--- src/rtl/serial_link_pkg.sv ---
// Shared definitions for the serial character link (transmitter and receiver).
package serial_link_pkg;

  // Frame sequencer states, common to both ends of the link.
  typedef enum logic [2:0] {
    IDLE   = 3'd0,
    START  = 3'd1,
    DATA   = 3'd2,
    PARITY = 3'd3,
    STOP   = 3'd4
  } link_state_e;

  localparam int   DATA_BITS   = 8;
  localparam logic IDLE_LEVEL  = 1'b1;  // line level when idle, also the stop bit
  localparam logic START_LEVEL = 1'b0;

  // Even parity: XOR of the data bits, so the total count of ones including
  // the parity bit is even.
  function automatic logic even_parity(input logic [DATA_BITS-1:0] d);
    return ^d;
  endfunction

endpackage

--- src/rtl/bit_timer.sv ---
// Bit-period timer: counts CLKS_PER_BIT cycles and strobes at the end of
// each period. Held at zero while restart is high; it also wraps to zero at
// every period end, so each state entry begins a fresh period.
module bit_timer #(
  parameter int CLKS_PER_BIT = 16
) (
  input  logic clk,
  input  logic reset,
  input  logic restart,
  output logic bit_done,      // last cycle of the current bit period
  output logic bit_near_done  // cycle just before the last one
);

  localparam int CW = $clog2(CLKS_PER_BIT);
  localparam logic [CW-1:0] LAST = CW'(CLKS_PER_BIT - 1);
  localparam logic [CW-1:0] PRE  = CW'(CLKS_PER_BIT - 2);

  logic [CW-1:0] cnt;

  // Period counter: cleared by restart or at period end, else increments.
  always_ff @(posedge clk or posedge reset) begin
    if (reset) begin
      cnt <= '0;
    end else if (restart || (cnt == LAST)) begin
      cnt <= '0;
    end else begin
      cnt <= cnt + 1'b1;
    end
  end

  assign bit_done      = (cnt == LAST);
  assign bit_near_done = (cnt == PRE);

endmodule

--- src/rtl/serial_char_tx.sv ---
// Serial character transmitter: a one-byte holding register fed by the
// processor, and a frame sequencer that shifts out start, 8 data bits LSB
// first, optional even parity, and stop. All outputs are registered.
//
// Handshake: a byte is offered by pulsing load with parallel_out valid. It is
// accepted when the holding register is empty, or in the same cycle the held
// byte moves into the shift register; any other load is dropped and sets the
// sticky overrun flag. hold_full acts as the "not ready" indication.
module serial_char_tx
  import serial_link_pkg::*;
#(
  parameter int CLKS_PER_BIT = 16,
  parameter bit PARITY_EN    = 1'b0
) (
  input  logic       clk,
  input  logic       reset,
  input  logic [7:0] parallel_out,
  input  logic       load,
  input  logic       transmit_enable,
  output logic       tx,
  output logic       char_sent,
  output logic       busy,
  output logic       hold_full,
  output logic       overrun
);

  localparam logic [2:0] LAST_IDX = 3'(DATA_BITS - 1);

  link_state_e          state;
  logic [DATA_BITS-1:0] hold_reg;
  logic [DATA_BITS-1:0] shift_reg;
  logic [2:0]           bit_idx;
  logic                 parity_bit;

  logic bit_done;
  logic bit_near_done;
  logic take;
  logic load_ok;

  // The timer idles at zero; it starts counting on entry to START.
  bit_timer #(
    .CLKS_PER_BIT(CLKS_PER_BIT)
  ) u_bit_timer (
    .clk          (clk),
    .reset        (reset),
    .restart      (state == IDLE),
    .bit_done     (bit_done),
    .bit_near_done(bit_near_done)
  );

  // Held byte moves to the shift register either from IDLE or at the very
  // end of a stop bit, which gives back-to-back frames with no gap.
  assign take    = hold_full && transmit_enable &&
                   ((state == IDLE) || ((state == STOP) && bit_done));
  assign load_ok = load && (!hold_full || take);

  // Holding register and the sticky overrun flag.
  always_ff @(posedge clk or posedge reset) begin
    if (reset) begin
      hold_reg  <= '0;
      hold_full <= 1'b0;
      overrun   <= 1'b0;
    end else begin
      if (load_ok) begin
        hold_reg  <= parallel_out;
        hold_full <= 1'b1;
      end else if (take) begin
        hold_full <= 1'b0;
      end
      if (load && !load_ok) begin
        overrun <= 1'b1;
      end
    end
  end

  // Frame sequencer with registered line, busy and char_sent outputs.
  always_ff @(posedge clk or posedge reset) begin
    if (reset) begin
      state      <= IDLE;
      tx         <= IDLE_LEVEL;
      busy       <= 1'b0;
      char_sent  <= 1'b0;
      shift_reg  <= '0;
      bit_idx    <= '0;
      parity_bit <= 1'b0;
    end else begin
      // High exactly during the final cycle of the stop bit.
      char_sent <= (state == STOP) && bit_near_done;
      if (take) begin
        state      <= START;
        tx         <= START_LEVEL;
        busy       <= 1'b1;
        shift_reg  <= hold_reg;
        parity_bit <= even_parity(hold_reg);
        bit_idx    <= '0;
      end else begin
        case (state)
          IDLE: begin
            tx   <= IDLE_LEVEL;
            busy <= 1'b0;
          end
          START: begin
            if (bit_done) begin
              state <= DATA;
              tx    <= shift_reg[0];
            end
          end
          DATA: begin
            if (bit_done) begin
              if (bit_idx == LAST_IDX) begin
                if (PARITY_EN) begin
                  state <= PARITY;
                  tx    <= parity_bit;
                end else begin
                  state <= STOP;
                  tx    <= IDLE_LEVEL;
                end
              end else begin
                bit_idx   <= bit_idx + 3'd1;
                shift_reg <= {1'b0, shift_reg[DATA_BITS-1:1]};
                tx        <= shift_reg[1];
              end
            end
          end
          PARITY: begin
            if (bit_done) begin
              state <= STOP;
              tx    <= IDLE_LEVEL;
            end
          end
          STOP: begin
            if (bit_done) begin
              state <= IDLE;
              tx    <= IDLE_LEVEL;
              busy  <= 1'b0;
            end
          end
          default: begin
            state <= IDLE;
            tx    <= IDLE_LEVEL;
            busy  <= 1'b0;
          end
        endcase
      end
    end
  end

endmodule
--- config.mk ---
export PLATFORM = ihp-sg13g2
export DESIGN_NAME = serial_char_tx
export DESIGN_NICKNAME = d
export VERILOG_FILES = /design/src/rtl/serial_link_pkg.sv /design/src/rtl/bit_timer.sv /design/src/rtl/serial_char_tx.sv
export SDC_FILE = /design/constraint.sdc
export NUM_CORES = 1
export LEC_CHECK = 0
export ABC_CLOCK_PERIOD_IN_PS = 1650
export BUFFER_PORTS_ARGS = -buffer_cell sg13g2_buf_4
export CORE_ASPECT_RATIO = 0.8
export CORE_MARGIN = 17
export CORE_UTILIZATION = 40
export DETAILED_ROUTE_END_ITERATION = 8
export PLACE_DENSITY_LB_ADDON = 0.05
export REMOVE_ABC_BUFFERS = 1
export SYNTH_ARGS = -nofsm -noshare
export SYNTH_HDL_FRONTEND = slang
export SYNTH_SLANG_ARGS = --single-unit
--- constraint.sdc ---
create_clock -name clk -period 1.65 [get_ports clk]
set_input_delay 0 -clock clk [delete_from_list [all_inputs] [get_ports clk]]
set_output_delay 0 -clock clk [all_outputs]
set_load 0.01 [all_outputs]
--- ihp-sg13g2_excerpts/config.mk ---
# Excerpt of ihp-sg13g2/config.mk
# A value set with ?= is a default, which the design's own settings replace.
export DONT_USE_CELLS += \
sg13g2_lgcp_1 \
sg13g2_sighold \
sg13g2_slgcp_1 \
sg13g2_dfrbp_2
export IO_PLACER_V ?= Metal2
export IO_PLACER_H ?= Metal3
export MIN_ROUTING_LAYER    ?= Metal2
export MAX_ROUTING_LAYER    ?= Metal5
--- ihp-sg13g2_excerpts/tech.lef ---
# Excerpt of ihp-sg13g2/lef/sg13g2_tech.lef
LAYER Metal1
  TYPE ROUTING ;
  DIRECTION HORIZONTAL ;
  PITCH 0.42 ;
  WIDTH 0.16 ;
END Metal1
LAYER Metal2
  TYPE ROUTING ;
  DIRECTION VERTICAL ;
  PITCH 0.48 ;
  WIDTH 0.20 ;
END Metal2
LAYER Metal3
  TYPE ROUTING ;
  DIRECTION HORIZONTAL ;
  PITCH 0.42 ;
  WIDTH 0.20 ;
END Metal3
LAYER Metal4
  TYPE ROUTING ;
  DIRECTION VERTICAL ;
  PITCH 0.48 ;
  WIDTH 0.20 ;
END Metal4
LAYER Metal5
  TYPE ROUTING ;
  DIRECTION HORIZONTAL ;
  PITCH 0.42 ;
  WIDTH 0.20 ;
END Metal5
# Excerpt of ihp-sg13g2/lef/sg13g2_stdcell.lef
SITE CoreSite
  CLASS CORE ;
  SIZE 0.48 BY 3.78 ;
END CoreSite
--- ihp-sg13g2_excerpts/setRC.tcl ---
# Excerpt of ihp-sg13g2/setRC.tcl
# kohm/um and pF/um, for estimates until the routed wires are extracted.
set_layer_rc -layer Metal2 -resistance 2.53519E-03 -capacitance 1.69121E-04
set_layer_rc -layer Metal3 -resistance 1.54329E-03 -capacitance 1.82832E-04
set_layer_rc -layer Metal4 -resistance 6.31424E-04 -capacitance 1.66454E-04
set_layer_rc -layer Metal5 -resistance 6.84051E-04 -capacitance 8.57431E-05
set_wire_rc -signal -resistance 2.07259E-03 -capacitance 1.73072E-04
set_wire_rc -clock -resistance 2.48603E-03 -capacitance 1.44812E-04
--- ihp-sg13g2_excerpts/cells.lib ---
/* An excerpt, not the whole library; the values are those that the flow read. Cells: for some kinds
   of gate, the type with the most total area after synthesis of run 1. It also covers part of the
   worst setup path after synthesis of run 1. Delay tables are given for some arcs of that path.
   Everything else is left out. */
/* ihp-sg13g2/lib/sg13g2_stdcell_typ_1p20V_25C.lib */
library (sg13g2_stdcell_typ_1p20V_25C) {
  delay_model : table_lookup;
  capacitive_load_unit (1,pf);
  leakage_power_unit : "1pW";
  time_unit : "1ns";
  voltage_unit : "1V";
  nom_temperature : 25;
  nom_voltage : 1.2;
  operating_conditions (sg13g2_stdcell_typ_1p20V_25C) {
    process : 1;
    temperature : 25;
    voltage : 1.2;
  }
  lu_table_template (TIMING_DELAY_7x7ds1) {
    variable_1 : input_net_transition;
    variable_2 : total_output_net_capacitance;
  }
  cell (sg13g2_a221oi_1) {
    area : 14.5152;
    cell_leakage_power : 157.856;
    pin (Y) {
      direction : "output";
      function : "!((A1*A2)+(B1*B2)+C1)";
      max_capacitance : 0.3;
    }
    pin (A1) {
      direction : "input";
      capacitance : 0.00296655;
    }
    pin (A2) {
      direction : "input";
      capacitance : 0.00300247;
    }
    pin (B1) {
      direction : "input";
      capacitance : 0.00292453;
    }
    pin (B2) {
      direction : "input";
      capacitance : 0.00302059;
    }
    pin (C1) {
      direction : "input";
      capacitance : 0.0028559;
    }
  }
  cell (sg13g2_and3_1) {
    area : 12.7008;
    cell_leakage_power : 146.662;
    pin (X) {
      direction : "output";
      function : "(A*B*C)";
      max_capacitance : 0.3;
    }
    pin (A) {
      direction : "input";
      capacitance : 0.00253572;
    }
    pin (B) {
      direction : "input";
      capacitance : 0.00251441;
    }
    pin (C) {
      direction : "input";
      capacitance : 0.00252248;
    }
  }
  cell (sg13g2_buf_4) {
    area : 14.5152;
    pin (X) {
      direction : "output";
      function : "A";
      max_capacitance : 1.2;
      timing () {
        related_pin : "A";
        timing_sense : positive_unate;
        timing_type : combinational;
        cell_fall (TIMING_DELAY_7x7ds1) {
          index_1 ("0.0186, 0.0966, 0.174, 0.3294, 0.6408, 1.263, 2.5074");
          index_2 ("0.001, 0.0936, 0.156, 0.2592, 0.432, 0.72, 1.2");
          values ( \
            "0.0624446, 0.126646, 0.162059, 0.219971, 0.3164, 0.47678, 0.744084", \
            "0.0998451, 0.165055, 0.200625, 0.258456, 0.354944, 0.515315, 0.782426", \
            "0.124525, 0.191821, 0.227359, 0.285247, 0.381483, 0.541902, 0.809068", \
            "0.159644, 0.231784, 0.267445, 0.325087, 0.421314, 0.581694, 0.848629", \
            "0.206049, 0.287523, 0.324136, 0.381138, 0.476863, 0.636349, 0.903047", \
            "0.260422, 0.356317, 0.393672, 0.451581, 0.546171, 0.704788, 0.970741", \
            "0.316414, 0.433542, 0.476436, 0.536923, 0.632485, 0.792146, 1.05667" \
          );
        }
      }
    }
    pin (A) {
      direction : "input";
      capacitance : 0.00370215;
    }
  }
  cell (sg13g2_dfrbpq_1) {
    area : 48.9888;
    cell_leakage_power : 510.516;
    pin (Q) {
      direction : "output";
      function : "IQ";
      max_capacitance : 0.3;
    }
    pin (CLK) {
      direction : "input";
      capacitance : 0.00276968;
    }
    pin (D) {
      direction : "input";
      capacitance : 0.00141962;
    }
    pin (RESET_B) {
      direction : "input";
      capacitance : 0.00508666;
    }
    ff (IQ,IQN) {
      clear : "RESET_B'";
      clocked_on : "CLK";
      next_state : "D";
    }
  }
  cell (sg13g2_mux2_1) {
    area : 18.144;
    cell_leakage_power : 246.339;
    pin (X) {
      direction : "output";
      function : "(!S*A0)+(S*A1)";
      max_capacitance : 0.3;
    }
    pin (A0) {
      direction : "input";
      capacitance : 0.00278055;
    }
    pin (A1) {
      direction : "input";
      capacitance : 0.00288461;
    }
    pin (S) {
      direction : "input";
      capacitance : 0.00505031;
    }
  }
  cell (sg13g2_nand4_1) {
    area : 10.8864;
    pin (Y) {
      direction : "output";
      function : "!(A*B*C*D)";
      max_capacitance : 0.3;
      timing () {
        related_pin : "B";
        timing_sense : negative_unate;
        timing_type : combinational;
        cell_fall (TIMING_DELAY_7x7ds1) {
          index_1 ("0.0186, 0.0966, 0.174, 0.3294, 0.6408, 1.263, 2.5074");
          index_2 ("0.001, 0.0234, 0.039, 0.0648, 0.108, 0.18, 0.3");
          values ( \
            "0.0712232, 0.249198, 0.371532, 0.573904, 0.912287, 1.4768, 2.41725", \
            "0.0971045, 0.281225, 0.404159, 0.607289, 0.945852, 1.51009, 2.45048", \
            "0.115536, 0.311595, 0.435433, 0.638403, 0.97753, 1.54208, 2.48256", \
            "0.142168, 0.366828, 0.495835, 0.701153, 1.0408, 1.60588, 2.54714", \
            "0.179651, 0.458491, 0.602686, 0.821321, 1.16821, 1.73442, 2.67545", \
            "0.235331, 0.597597, 0.774187, 1.02576, 1.4034, 1.98936, 2.93715", \
            "0.322433, 0.80121, 1.02814, 1.34115, 1.78887, 2.44142, 3.4374" \
          );
        }
      }
    }
    pin (A) {
      direction : "input";
      capacitance : 0.00287103;
    }
    pin (B) {
      direction : "input";
      capacitance : 0.00301034;
    }
    pin (C) {
      direction : "input";
      capacitance : 0.00302907;
    }
    pin (D) {
      direction : "input";
      capacitance : 0.00299934;
    }
  }
  cell (sg13g2_nor2_1) {
    area : 7.2576;
    cell_leakage_power : 82.9235;
    pin (Y) {
      direction : "output";
      function : "!(A+B)";
      max_capacitance : 0.3;
    }
    pin (A) {
      direction : "input";
      capacitance : 0.00304068;
    }
    pin (B) {
      direction : "input";
      capacitance : 0.00291906;
    }
  }
  cell (sg13g2_o21ai_1) {
    area : 9.072;
    pin (Y) {
      direction : "output";
      function : "!((A1+A2)*B1)";
      max_capacitance : 0.3;
      timing () {
        related_pin : "A2";
        timing_sense : negative_unate;
        timing_type : combinational;
        cell_rise (TIMING_DELAY_7x7ds1) {
          index_1 ("0.0186, 0.0966, 0.174, 0.3294, 0.6408, 1.263, 2.5074");
          index_2 ("0.001, 0.0234, 0.039, 0.0648, 0.108, 0.18, 0.3");
          values ( \
            "0.0584838, 0.216364, 0.323736, 0.501108, 0.797254, 1.29094, 2.11355", \
            "0.0878974, 0.251992, 0.359716, 0.537206, 0.834034, 1.32767, 2.1505", \
            "0.108542, 0.286795, 0.394957, 0.572486, 0.869307, 1.3633, 2.186", \
            "0.138326, 0.351492, 0.466028, 0.646014, 0.942668, 1.43697, 2.25916", \
            "0.182284, 0.454787, 0.590403, 0.787454, 1.09313, 1.58775, 2.4096", \
            "0.246029, 0.602823, 0.773941, 1.01491, 1.36082, 1.8818, 2.7062", \
            "0.341258, 0.812032, 1.03885, 1.34698, 1.78162, 2.39048, 3.28783" \
          );
        }
      }
    }
    pin (A1) {
      direction : "input";
      capacitance : 0.00337155;
    }
    pin (A2) {
      direction : "input";
      capacitance : 0.0033406;
    }
    pin (B1) {
      direction : "input";
      capacitance : 0.00320963;
    }
  }
}
* Word-level counts from Yosys, hierarchy flattened
Cells that the tools add are included.
** Word-level totals
- Register bits :: 31
- Input port bits :: 12
- Output and inout port bits :: 5
- Word-level logic and storage cells :: 76
** Cells by class
- Add/sub/neg operators :: 2
- Equality and inequality tests :: 16
- Muxes and demuxes :: 27
- Reduce and logical (&&, ||, !) cells :: 21
** Operators by type and width (count)
- two-way mux 8 bit :: 4
- two-way mux 3 bit :: 10
- != test 3 bit, second input constant :: 5
- case mux 3 bit (5 select lines) :: 1
- two-way mux 1 bit :: 9
- equality test 4 bit, second input constant :: 2
- equality test 3 x 2 -> 1 bit, second input constant :: 2
- equality test 3 bit, second input constant :: 2
- logical AND 1 bit :: 6
- AND reduction 3 bit :: 2
- AND reduction 6 bit :: 1
- nonzero test 2 bit :: 3
- adder 4 x 1 -> 4 bit, second input constant :: 1
- two-way mux 4 bit :: 1
- != test 2 bit, second input constant :: 2
- adder 3 x 1 -> 3 bit, second input constant :: 1
- equality test 3 x 1 -> 1 bit, second input constant :: 1
- zero test 3 bit :: 1
- logical OR 1 bit :: 3
- != test 3 x 1 -> 1 bit, second input constant :: 1
- case mux 1 bit (3 select lines) :: 1
- OR reduction 3 bit :: 1
- zero test 1 bit :: 2
- != test 2 x 1 -> 1 bit, second input constant :: 1
- 3 further kinds :: 3

* Longest topological paths before layout
Gate-level depths: netlist of run 1.
- Depth in word-level cells :: 8
- Mapped depth :: 6
- Gate-level depth less buffers :: 4

* Cells and area by module
Synthesis of run 1 repeated with hierarchy kept, for this count alone.
** Unflattened totals
- Cells, all modules :: 134
- Area, all modules :: 2563.4 um2
** By module, submodules not included
- serial_char_tx :: instances 1, cells an instance 116, area an instance 2244.0 um2, seq. area each 1322.7 um2
- bit_timer :: instances 1, cells an instance 18, area an instance 319.3 um2, seq. area each 196.0 um2

* Worst setup path after synthesis of run 1
No wires, ideal clock.
- Path type :: reg-to-reg
- Start point :: reg u_bit_timer.cnt[0]
- End point :: reg bit_idx[1]
- Library setup time :: 124 ps
- Arrival time :: 868 ps
- Data required time :: 1526 ps
- Slack :: 658 ps
- Cell stages (with the launch flop) :: 7
- Buffers on the path :: 2
- Period minus slack after synthesis :: 992 ps
- Path through :: dfrbpq_1 -> nand4_1 -> buf_4 -> or4_1 -> buf_4 -> o21ai_1 -> a21oi_1
** Between the ends
- Longest elaborated chain between the ends :: 6
- Elaborated cells on any way between the ends :: 9
- Those cells by class :: eq/ne (2); mux (1); reduce/logical (6)
** RTL lines
- start: declaration :: line bit_timer.sv:18 : logic [CW-1:0] cnt;
- start signal: assignment :: line bit_timer.sv:27 : cnt <= cnt + 1'b1;
- equality test 4 bit (*) :: line bit_timer.sv:31 : assign bit_done = (cnt == LAST);
- logical AND 1 bit :: line serial_char_tx.sv:54 : ((state == IDLE) || ((state == STOP) && bit_done));
- logical OR 1 bit :: line serial_char_tx.sv:54
- logical AND 1 bit :: line serial_char_tx.sv:53 : assign take = hold_full && transmit_enable &&
- != test 2 bit (no source line) / nonzero test 2 bit (equally long branches)
- AND reduction 3 bit (no source line)
- end signal: assignment :: line serial_char_tx.sv:119 : bit_idx <= bit_idx + 3'd1;
- end: declaration :: line serial_char_tx.sv:32 : logic [2:0] bit_idx;
Mark *: on every way between the ends. The rest lies on a longest branch, timed or not.
A chain may end at the register's enable or synchronous reset.

* Final worst setup path of run 1
- Start point :: reg u_bit_timer.cnt[0]
- End point :: reg hold_reg[7]
** Between the ends
- Longest elaborated chain between the ends :: 6
** RTL lines
- equality test 4 bit :: line bit_timer.sv:31
- logical AND 1 bit :: line serial_char_tx.sv:54
- logical OR 1 bit :: line serial_char_tx.sv:54
- logical AND 1 bit :: line serial_char_tx.sv:53
- logical OR 1 bit :: line serial_char_tx.sv:55 : assign load_ok = load && (!hold_full || take);
- logical AND 1 bit :: line serial_char_tx.sv:55
- end signal: assignment :: line serial_char_tx.sv:65 : hold_reg <= parallel_out;
- end: declaration :: line serial_char_tx.sv:30 : logic [DATA_BITS-1:0] hold_reg;
No other way between the ends.

* Use of the excerpt's cells after synthesis of run 1
** Instances and area
- dfrbpq_1 :: count 31, area 1518.7 um2
- mux2_1 :: count 9, area 163.3 um2
- a221oi_1 :: count 8, area 116.1 um2
- nor2_1 :: count 15, area 108.9 um2
- and3_1 :: count 8, area 101.6 um2
- buf_4 :: count 5, area 72.6 um2
- o21ai_1 :: count 5, area 45.4 um2
- nand4_1 :: count 1, area 10.9 um2
- other types (26) :: count 67, area 707.6 um2
- all cells :: count 149, area 2845.0 um2

* Slew, load and delay along the worst setup path after synthesis of run 1
No wires, ideal clock.
** Start of the path
- Path type :: reg-to-reg
- Clock arrival at the launching flip-flop :: 0.0000 ns
** Arc by arc
- dfrbpq_1 :: arc CLK->Q, edges rise->rise, input slew 0.0000 ns, load 0.0229 pF, arc delay 0.2111 ns, arrival at the output 0.2111 ns
- nand4_1 :: arc B->Y, edges rise->fall, input slew 0.1013 ns, load 0.0036 pF, arc delay 0.1192 ns, arrival at the output 0.3303 ns
- buf_4 :: arc A->X, edges fall->fall, input slew 0.0870 ns, load 0.0253 pF, arc delay 0.1123 ns, arrival at the output 0.4426 ns
- or4_1 :: arc B->X, edges fall->fall, input slew 0.0361 ns, load 0.0036 pF, arc delay 0.1971 ns, arrival at the output 0.6397 ns
- buf_4 :: arc A->X, edges fall->fall, input slew 0.0439 ns, load 0.0231 pF, arc delay 0.0900 ns, arrival at the output 0.7297 ns
- o21ai_1 :: arc A2->Y, edges fall->rise, input slew 0.0332 ns, load 0.0030 pF, arc delay 0.0781 ns, arrival at the output 0.8078 ns
- a21oi_1 :: arc A1->Y, edges rise->fall, input slew 0.0684 ns, load 0.0014 pF, arc delay 0.0601 ns, arrival at the output 0.8679 ns
** At the end point
- Arrival time :: 0.8679 ns
- Data required time :: 1.5255 ns
- Slack :: 0.6577 ns

==> impl_results.md, run 1 <==
* Maximum Capacitance Violations at 0
* PortBufs at 16
* Fin crit period at 1.33 ns
* Highest routed layer: Metal4
* RSZ-0062 raised after global routing: false
* XOR/XNOR Fraction of Synth Area at 2.04%
* Clk slew on worst S/H paths at 0.04 ns
* Cts bufs inserted at 9
* Overflow after GRT at 0
* Worst setup SP type: register
* Final wirelength at 4.55 mm
* Status: completed
* Root Driver: buf_4
* Wire length on Metal3 at 2.09 mm
* DR vias at 1117
* Hpwl dp at 3.23 mm
* CTS tree: done
* Register area at 1520 sq um
* Crit-path max FO at 8
* Largest family of logic cells by synthesized area: simple AND/OR/NAND/NOR gates
* Routability congestion estimate from global placement at 0.456
* Final worst slack at 0.323 ns
* Final hold viol count at 0
* 1st-iter DRT viols at 57
* Worst Skew at 0.00528 ns
* Yosys Warn Count at 1
* Synth area leaders: dfrbpq_1, mux2_1, a221oi_1, nor2_1, and3_1
* Clk buf depth at 2
* Compound-Gate Fraction of Synth Area at 7.40%
* Htree depth at 3
* Final core occ at 49.2%
* Layout fillers at 392
* Multi-input gate area at 1110 sq um
* Max VDD drop at 0.00688 V
* Ant. Diodes at 0
* Post-DR wirelength/cell at 24.1 um
* Die Y-Extent at 109 um
* Width of the die at 128 um
* Residual DRC at 0
* Leakage at 231 nW
* First-pass GRT wire length at 7.47 mm
* Fin crit share at 80.4%
* Register bit total from synthesis at 31
* Initial antenna violation count at 0
* Vias per cell at 5.91
* Slew Viols, Final at 0
* Fmax at 0.754 GHz
* Mapped Cells at 149
* Largest net degree at the start of global routing at 9
* Sink Count at 31
* Worst-Skew Late Latency at 0.22 ns
* Tapcells at 0
* Crit. End Element: register
* DRT Metal2 WL at 2.44 mm
* Critical Path RT at 1.76 ns
* Slew headroom at 86.5%
* Cell Area, Synth at 2840 sq um
* Mapped Avg Cell Area at 19.1 sq um
* Worst Tran Pin Value at 0.339 ns
* Layout Nets at 202
* Total core area at 6720 sq um
* Cell area power density at 735 nW/um^2
* Netlist cell types at 34
* Vias in the first global route at 1196
* R2R Setup Slk at 0.32 ns
* Post-CTS Setup Inserts at 0
* Total GRT Usage at 4.99%
* Mux cell area share after synthesis at 5.74%
* Metal4 WL post-DR at 23 um
* CP Class: reg -> reg
* Commonest non-fill, non-tap cell in the layout: dfrbpq_1
* Area growth syn-to-layout at 16.2%
* Final setup viols at 0
* Share of cells above drive strength 1 at 16.9%
* Max-fanout violation count at 0
* Yosys top cell area share at 53.4%
* Setup slack at placement at 0.345 ns
* # rows at 19
* Die area at 14000 sq um
* Seq/Total Area, Yosys at 53.4%
* I/O Pins at 17
* Setup TNS at 0 ns
* Post-synthesis simple-gate area fraction at 23.7%
* Worst Hold Class: in -> reg
* Post-synth top area cell: dfrbpq_1
* First-pass DRT Iterations at 5
* Routed Antenna Nets at 0
* Starting Density at 42.3%
* Worst endpoint data arrival time at 1.43 ns
* Commonest cells after routing, fill and taps aside: dfrbpq_1, buf_4, nor2_1, inv_1, buf_1
## area by class of cell
type / count / area share [%]
Clock buffer: 9 / 3.95
Clock inverter: 1 / 0.165
Inverter: 13 / 2.14
Multi-Input combinational cell: 97 / 33.5
Sequential cell: 31 / 45.9
Timing Repair Buffer: 38 / 14.3
## layer usage
| layer | GRT usage, % | vias to the layer above |
|---|---|---|
| Metal5 | 0 | - |
| Metal4 | 0 | 0 |
| Metal3 | 8.67 | 8 |
| Metal2 | 11.5 | 487 |
| Metal1 | - | 622 |
## critical path, stage by stage, from the launching register on
cell      delay, ns
dfrbpq_1       0.24
nand4_1        0.33
nand3_1        0.15
nand3_1        0.09
buf_1          0.21
mux2_1         0.18
## worst paths after layout
| kind | from | endpoint | depth (start not counted) |
|---|---|---|---|
| setup / recovery | u_bit_timer.cnt[0]$_DFF_PP0_ | hold_reg[7]$_DFFE_PP0P_ | 5 |
| hold / removal | transmit_enable | busy$_DFFE_PP0P_ | 4 |
| setup reg to reg | u_bit_timer.cnt[0]$_DFF_PP0_ | hold_reg[7]$_DFFE_PP0P_ | 5 |
| hold reg to reg | overrun$_DFFE_PP0P_ | overrun$_DFFE_PP0P_ | 1 |
| max in group asynchronous | reset | bit_idx[2]$_DFFE_PP0P_ | 3 |
| min in group asynchronous | reset | hold_full$_DFFE_PP0P_ | 2 |
## power by group
| part | total, mW | internal (mW) | switching (mW) |
|---|---|---|---|
| logic | 0.478 | 0.261 | 0.217 |
| registers | 1.58 | 1.43 | 0.142 |
| clock network | 0.376 | 0.201 | 0.175 |
| total | 2.43 | 1.89 | 0.534 |
## per-stage QoR
| step | power [mW] | instance area [sq um] | instances | hold slack [ns] |
|---|---|---|---|---|
| final | 2.43 | 3310 | 189 | 0.0642 |
| after CTS | 2.46 | 3310 | 189 | 0.0536 |
| after detailed placement | 2.05 | 3020 | 170 | 0.195 |
| after floorplan | 1.89 | 2700 | 141 | 0.109 |
| after global routing | 2.57 | 3310 | 189 | 0.0712 |
| after global placement | 2.04 | 3020 | 170 | 0.192 |
## cells in the mapped netlist, drive strengths merged
master  number
a221oi       8
o21ai        5
and4         1
nor3         3
and3         8
nand2b       2
buf          8
dfrbpq      31
mux2         9
a21o         1
or3          8
or2          5
nand3        6
nand2        8
nand4        1
nor2        16
xnor2        2
nand3b       3
and2         2
inv         13
a21oi        4
or4          1
nor4         2
xor2         2
## cells by family (layout without fill, tap and decap cells)
family / after synthesis / in the layout
AND/OR/NAND/NOR: 66 / 66
flip-flops: 31 / 31
buffers and inverters: 21 / 61
AO/OA/AOI/OAI: 18 / 18
multiplexers: 9 / 9
XOR/XNOR: 4 / 4
## timing repair
action                                  CTS  global route
gates resized for setup                   0             0
endpoints found under the setup margin    0             0
hold endpoints to repair                 10             0
hold buffers                              9             0
(Power assumes the default switching activity.)
==> run 2: changes to the inputs <==
ABC_CLOCK_PERIOD_IN_PS = 1100   (was 1650)
clock period = 1.1 ns   (was 1.65 ns; I/O delays follow)
==> run 2 against run 1 <==
Routed wire length is 2.2% higher; flip-flop and latch count is the same; largest power group unchanged; first-iteration DRC count rose by 70%; cell count up 10%; critical endpoint is now hold_reg[0]$_DFFE_PP0P_; critical path type unchanged; highest routed layer unchanged.
==> impl_results.md, run 2 (same netlist as run 1, synthesis figures left out) <==
* Die Y-Extent at 109 um (unchanged)
* DRT Metal2 WL at 2.43 mm (was 2.44 mm)
* Top Usage Layer GRT: Metal2 (unchanged)
* Starting Density at 42.3% (unchanged)
* Layout fillers at 385 (was 392)
* # rows at 19 (unchanged)
* Vias per cell at 5.87 (was 5.91)
* Grt Metal4 use at 0.0650% (was 0%)
* Clk buf depth at 2 (unchanged)
* 1st-iter DRT viols at 97 (was 57)
* Worst-Skew Late Latency at 0.22 ns (about the same)
* Final setup viols at 0 (unchanged)
* Tapcells at 0 (unchanged)
* GR Metal3 Demand/Resource at 8.98% (was 8.67%)
* First-pass GRT wire length at 7.61 mm (was 7.47 mm)
* Final std cells w/o fill at 208 (was 189)
* Final wirelength at 4.65 mm (was 4.55 mm)
* Final core occ at 52.9% (was 49.2%)
* Leakage at 219 nW (was 231 nW)
* PortBufs at 16 (unchanged)
* Slew headroom at 92.0% (was 86.5%)
* Worst Tran Pin Value at 0.200 ns (was 0.339 ns)
* Overflow after GRT at 0 (unchanged)
* P_int at 2.95 mW (was 1.89 mW)
* Largest net degree at the start of global routing at 9 (unchanged)
* Commonest non-fill, non-tap cell in the layout: dfrbpq_1 (unchanged)
* Maximum Capacitance Violations at 0 (unchanged)
* Metal4 WL post-DR at 48 um (was 23 um)
* Sink Count at 31 (unchanged)
* Root Driver: buf_4 (unchanged)
* CP top delay family: simple AND/OR/NAND/NOR gates (unchanged)
* WHS at 0.0822 ns (was 0.0642 ns)
* Sequential share of power at 60.7% (was 64.9%)
* Share of cells above drive strength 1 at 21.2% (was 16.9%)
* Dpl cells at 182 (was 170)
* Die area at 14000 sq um (unchanged)
* Total GRT Usage at 5.04% (was 4.99%)
* Critical Path RT at 1.20 ns (was 1.76 ns)
* Metal2 Resource Use GR at 11.3% (was 11.5%)
* Combinational power share at 24.6% (was 19.7%)
* Clk pwr share at 14.7% (was 15.5%)
* Width of the die at 128 um (unchanged)
* Fin area at 3550 sq um (was 3310 sq um)
* Post-DR wirelength/cell at 22.4 um (was 24.1 um)
* Multi-input gate area at 1110 sq um (unchanged)
* Sw Ratio at 22.1% (was 22.0%)
* Max-fanout violation count at 0 (unchanged)
* Worst setup SP type: register (unchanged)
* Hpwl dp at 3.39 mm (was 3.23 mm)
* Routed Antenna Nets at 0 (unchanged)
* Cts bufs inserted at 9 (unchanged)
* CP most frequent cell: nand3_1 (unchanged)
* Crit-path slowest cell: dfrbpq_2 (was nand4_1)
* Vias in the first global route at 1311 (was 1196)
* RSZ-0062 raised after global routing: true (was false)
* Slew Viols, Final at 0 (unchanged)
* Max incr delay on CP at 0.19 ns (was 0.33 ns)
* Area growth syn-to-layout at 24.9% (was 16.2%)
* Worst endpoint data arrival time at 1.16 ns (was 1.43 ns)
* I/O Pins at 17 (unchanged)
* NetSw at 0.835 mW (was 0.534 mW)
* Ant. Diodes at 0 (unchanged)
* CP Class: reg -> reg (unchanged)
* Total core area at 6720 sq um (unchanged)
* Status: completed (unchanged)
* Max VDD drop at 0.00707 V (was 0.00688 V)
* Cell area power density at 1060 nW/um^2 (was 735 nW/um^2)
* Crit. End Element: register (unchanged)
* Fmax at 0.945 GHz (was 0.754 GHz)
* Worst Skew at 0.00375 ns (was 0.00528 ns)
* Wire length on Metal3 at 2.17 mm (was 2.09 mm)
* Layout Nets at 221 (was 202)
* Htree depth at 3 (unchanged)
* Worst Hold Class: in -> reg (unchanged)
* Total Power at 3.78 mW (was 2.43 mW)
* Register area at 1520 sq um (about the same)
* Fin crit period at 1.06 ns (was 1.33 ns)
* Residual DRC at 0 (unchanged)
* Clk slew on worst S/H paths at 0.04 ns (about the same)
* Initial antenna violation count at 0 (unchanged)
* Fin crit share at 96.2% (was 80.4%)
* CP cell instances: nand4_1, buf_4, buf_1, nand3_1, nand3_1, buf_8, mux2_1 (was nand4_1, nand3_1, nand3_1, buf_1, mux2_1)
* Final hold viol count at 0 (unchanged)
* Routability congestion estimate from global placement at 0.455 (was 0.456)
* Commonest cells after routing, fill and taps aside: dfrbpq_1, buf_4, buf_1, nor2_1, inv_1 (was dfrbpq_1, buf_4, nor2_1, inv_1, buf_1)
* Placement Cell Area at 3190 sq um (was 3020 sq um)
* Crit-path max FO at 8 (unchanged)
* CP bufs+invs at 3 (was 1)
* DR vias at 1221 (was 1117)
* First-pass DRT Iterations at 4 (was 5)
* CTS tree: done (unchanged)
## run 2: cell types whose count changed in the layout (fill, tap and decap cells not counted), sizes merged
cell | before | now
buf | 38 | 57
## run 2: repair_timing
action | in CTS | in global routing
gates resized for setup | 0 | 3
cloned | 0 | 0
hold endpoints to repair | 10 | 0
hold buffers | 9 | 0
setup endpoints to repair | 13 | 12
pin swaps | 1 | 7
setup buffers | 1 | 6
## run 2: through the flow
step | setup slack, ns | setup TNS [ns]
finish | 0.0422 | 0
CTS | 0.0284 | 0
detailed placement | -0.0641 | -0.271
global route | -0.0287 | -0.0398
global placement | 0.0473 | 0
floorplan | -0.179 | -1.68
## run 2: final timing paths
kind                                               from                 endpoint  slack, ns  depth (start not counted)
setup / recovery           u_bit_timer.cnt[2]$_DFF_PP0_  hold_reg[0]$_DFFE_PP0P_       0.04                          7
hold / removal                          transmit_enable         busy$_DFFE_PP0P_       0.08                          4
setup reg to reg           u_bit_timer.cnt[2]$_DFF_PP0_  hold_reg[0]$_DFFE_PP0P_       0.04                          7
hold reg to reg                     overrun$_DFFE_PP0P_      overrun$_DFFE_PP0P_       0.29                          1
max in group asynchronous                         reset     state[0]$_DFFE_PP0P_       0.67                          4
min in group asynchronous                         reset      overrun$_DFFE_PP0P_       0.11                          2
## run 2: layout make-up
class / count / area share [%]
Clock buffer: 9 / 3.68
Inverter: 13 / 1.99
Multi-Input combinational cell: 97 / 31.1
Clock inverter: 1 / 0.153
Sequential cell: 31 / 42.8
Timing Repair Buffer: 57 / 20.3
## run 2: worst register-to-register path, stage delays in order (launching register included)
cell      delay [ns]
dfrbpq_2        0.19
nand4_1         0.13
buf_4           0.11
buf_1           0.07
nand3_1         0.06
nand3_1         0.11
buf_8           0.12
mux2_1          0.14
## run 2: power groups by stage
stage | sequential (mW) | combinational [mW] | clock (mW)
final | 2.29 | 0.932 | 0.556
after global routing | 2.33 | 1.05 | 0.627
after CTS | 2.29 | 0.918 | 0.579
after detailed placement | 2.31 | 0.883 | 0
after global placement | 2.30 | 0.878 | 0
after floorplan | 2.32 | 0.509 | 0
## run 2: routing by layer
layer | share of wire [%] | vias up
Metal5 | 0 | -
Metal4 | 1.0 | 0
Metal3 | 47 | 12
Metal2 | 52 | 550
Metal1 | - | 659
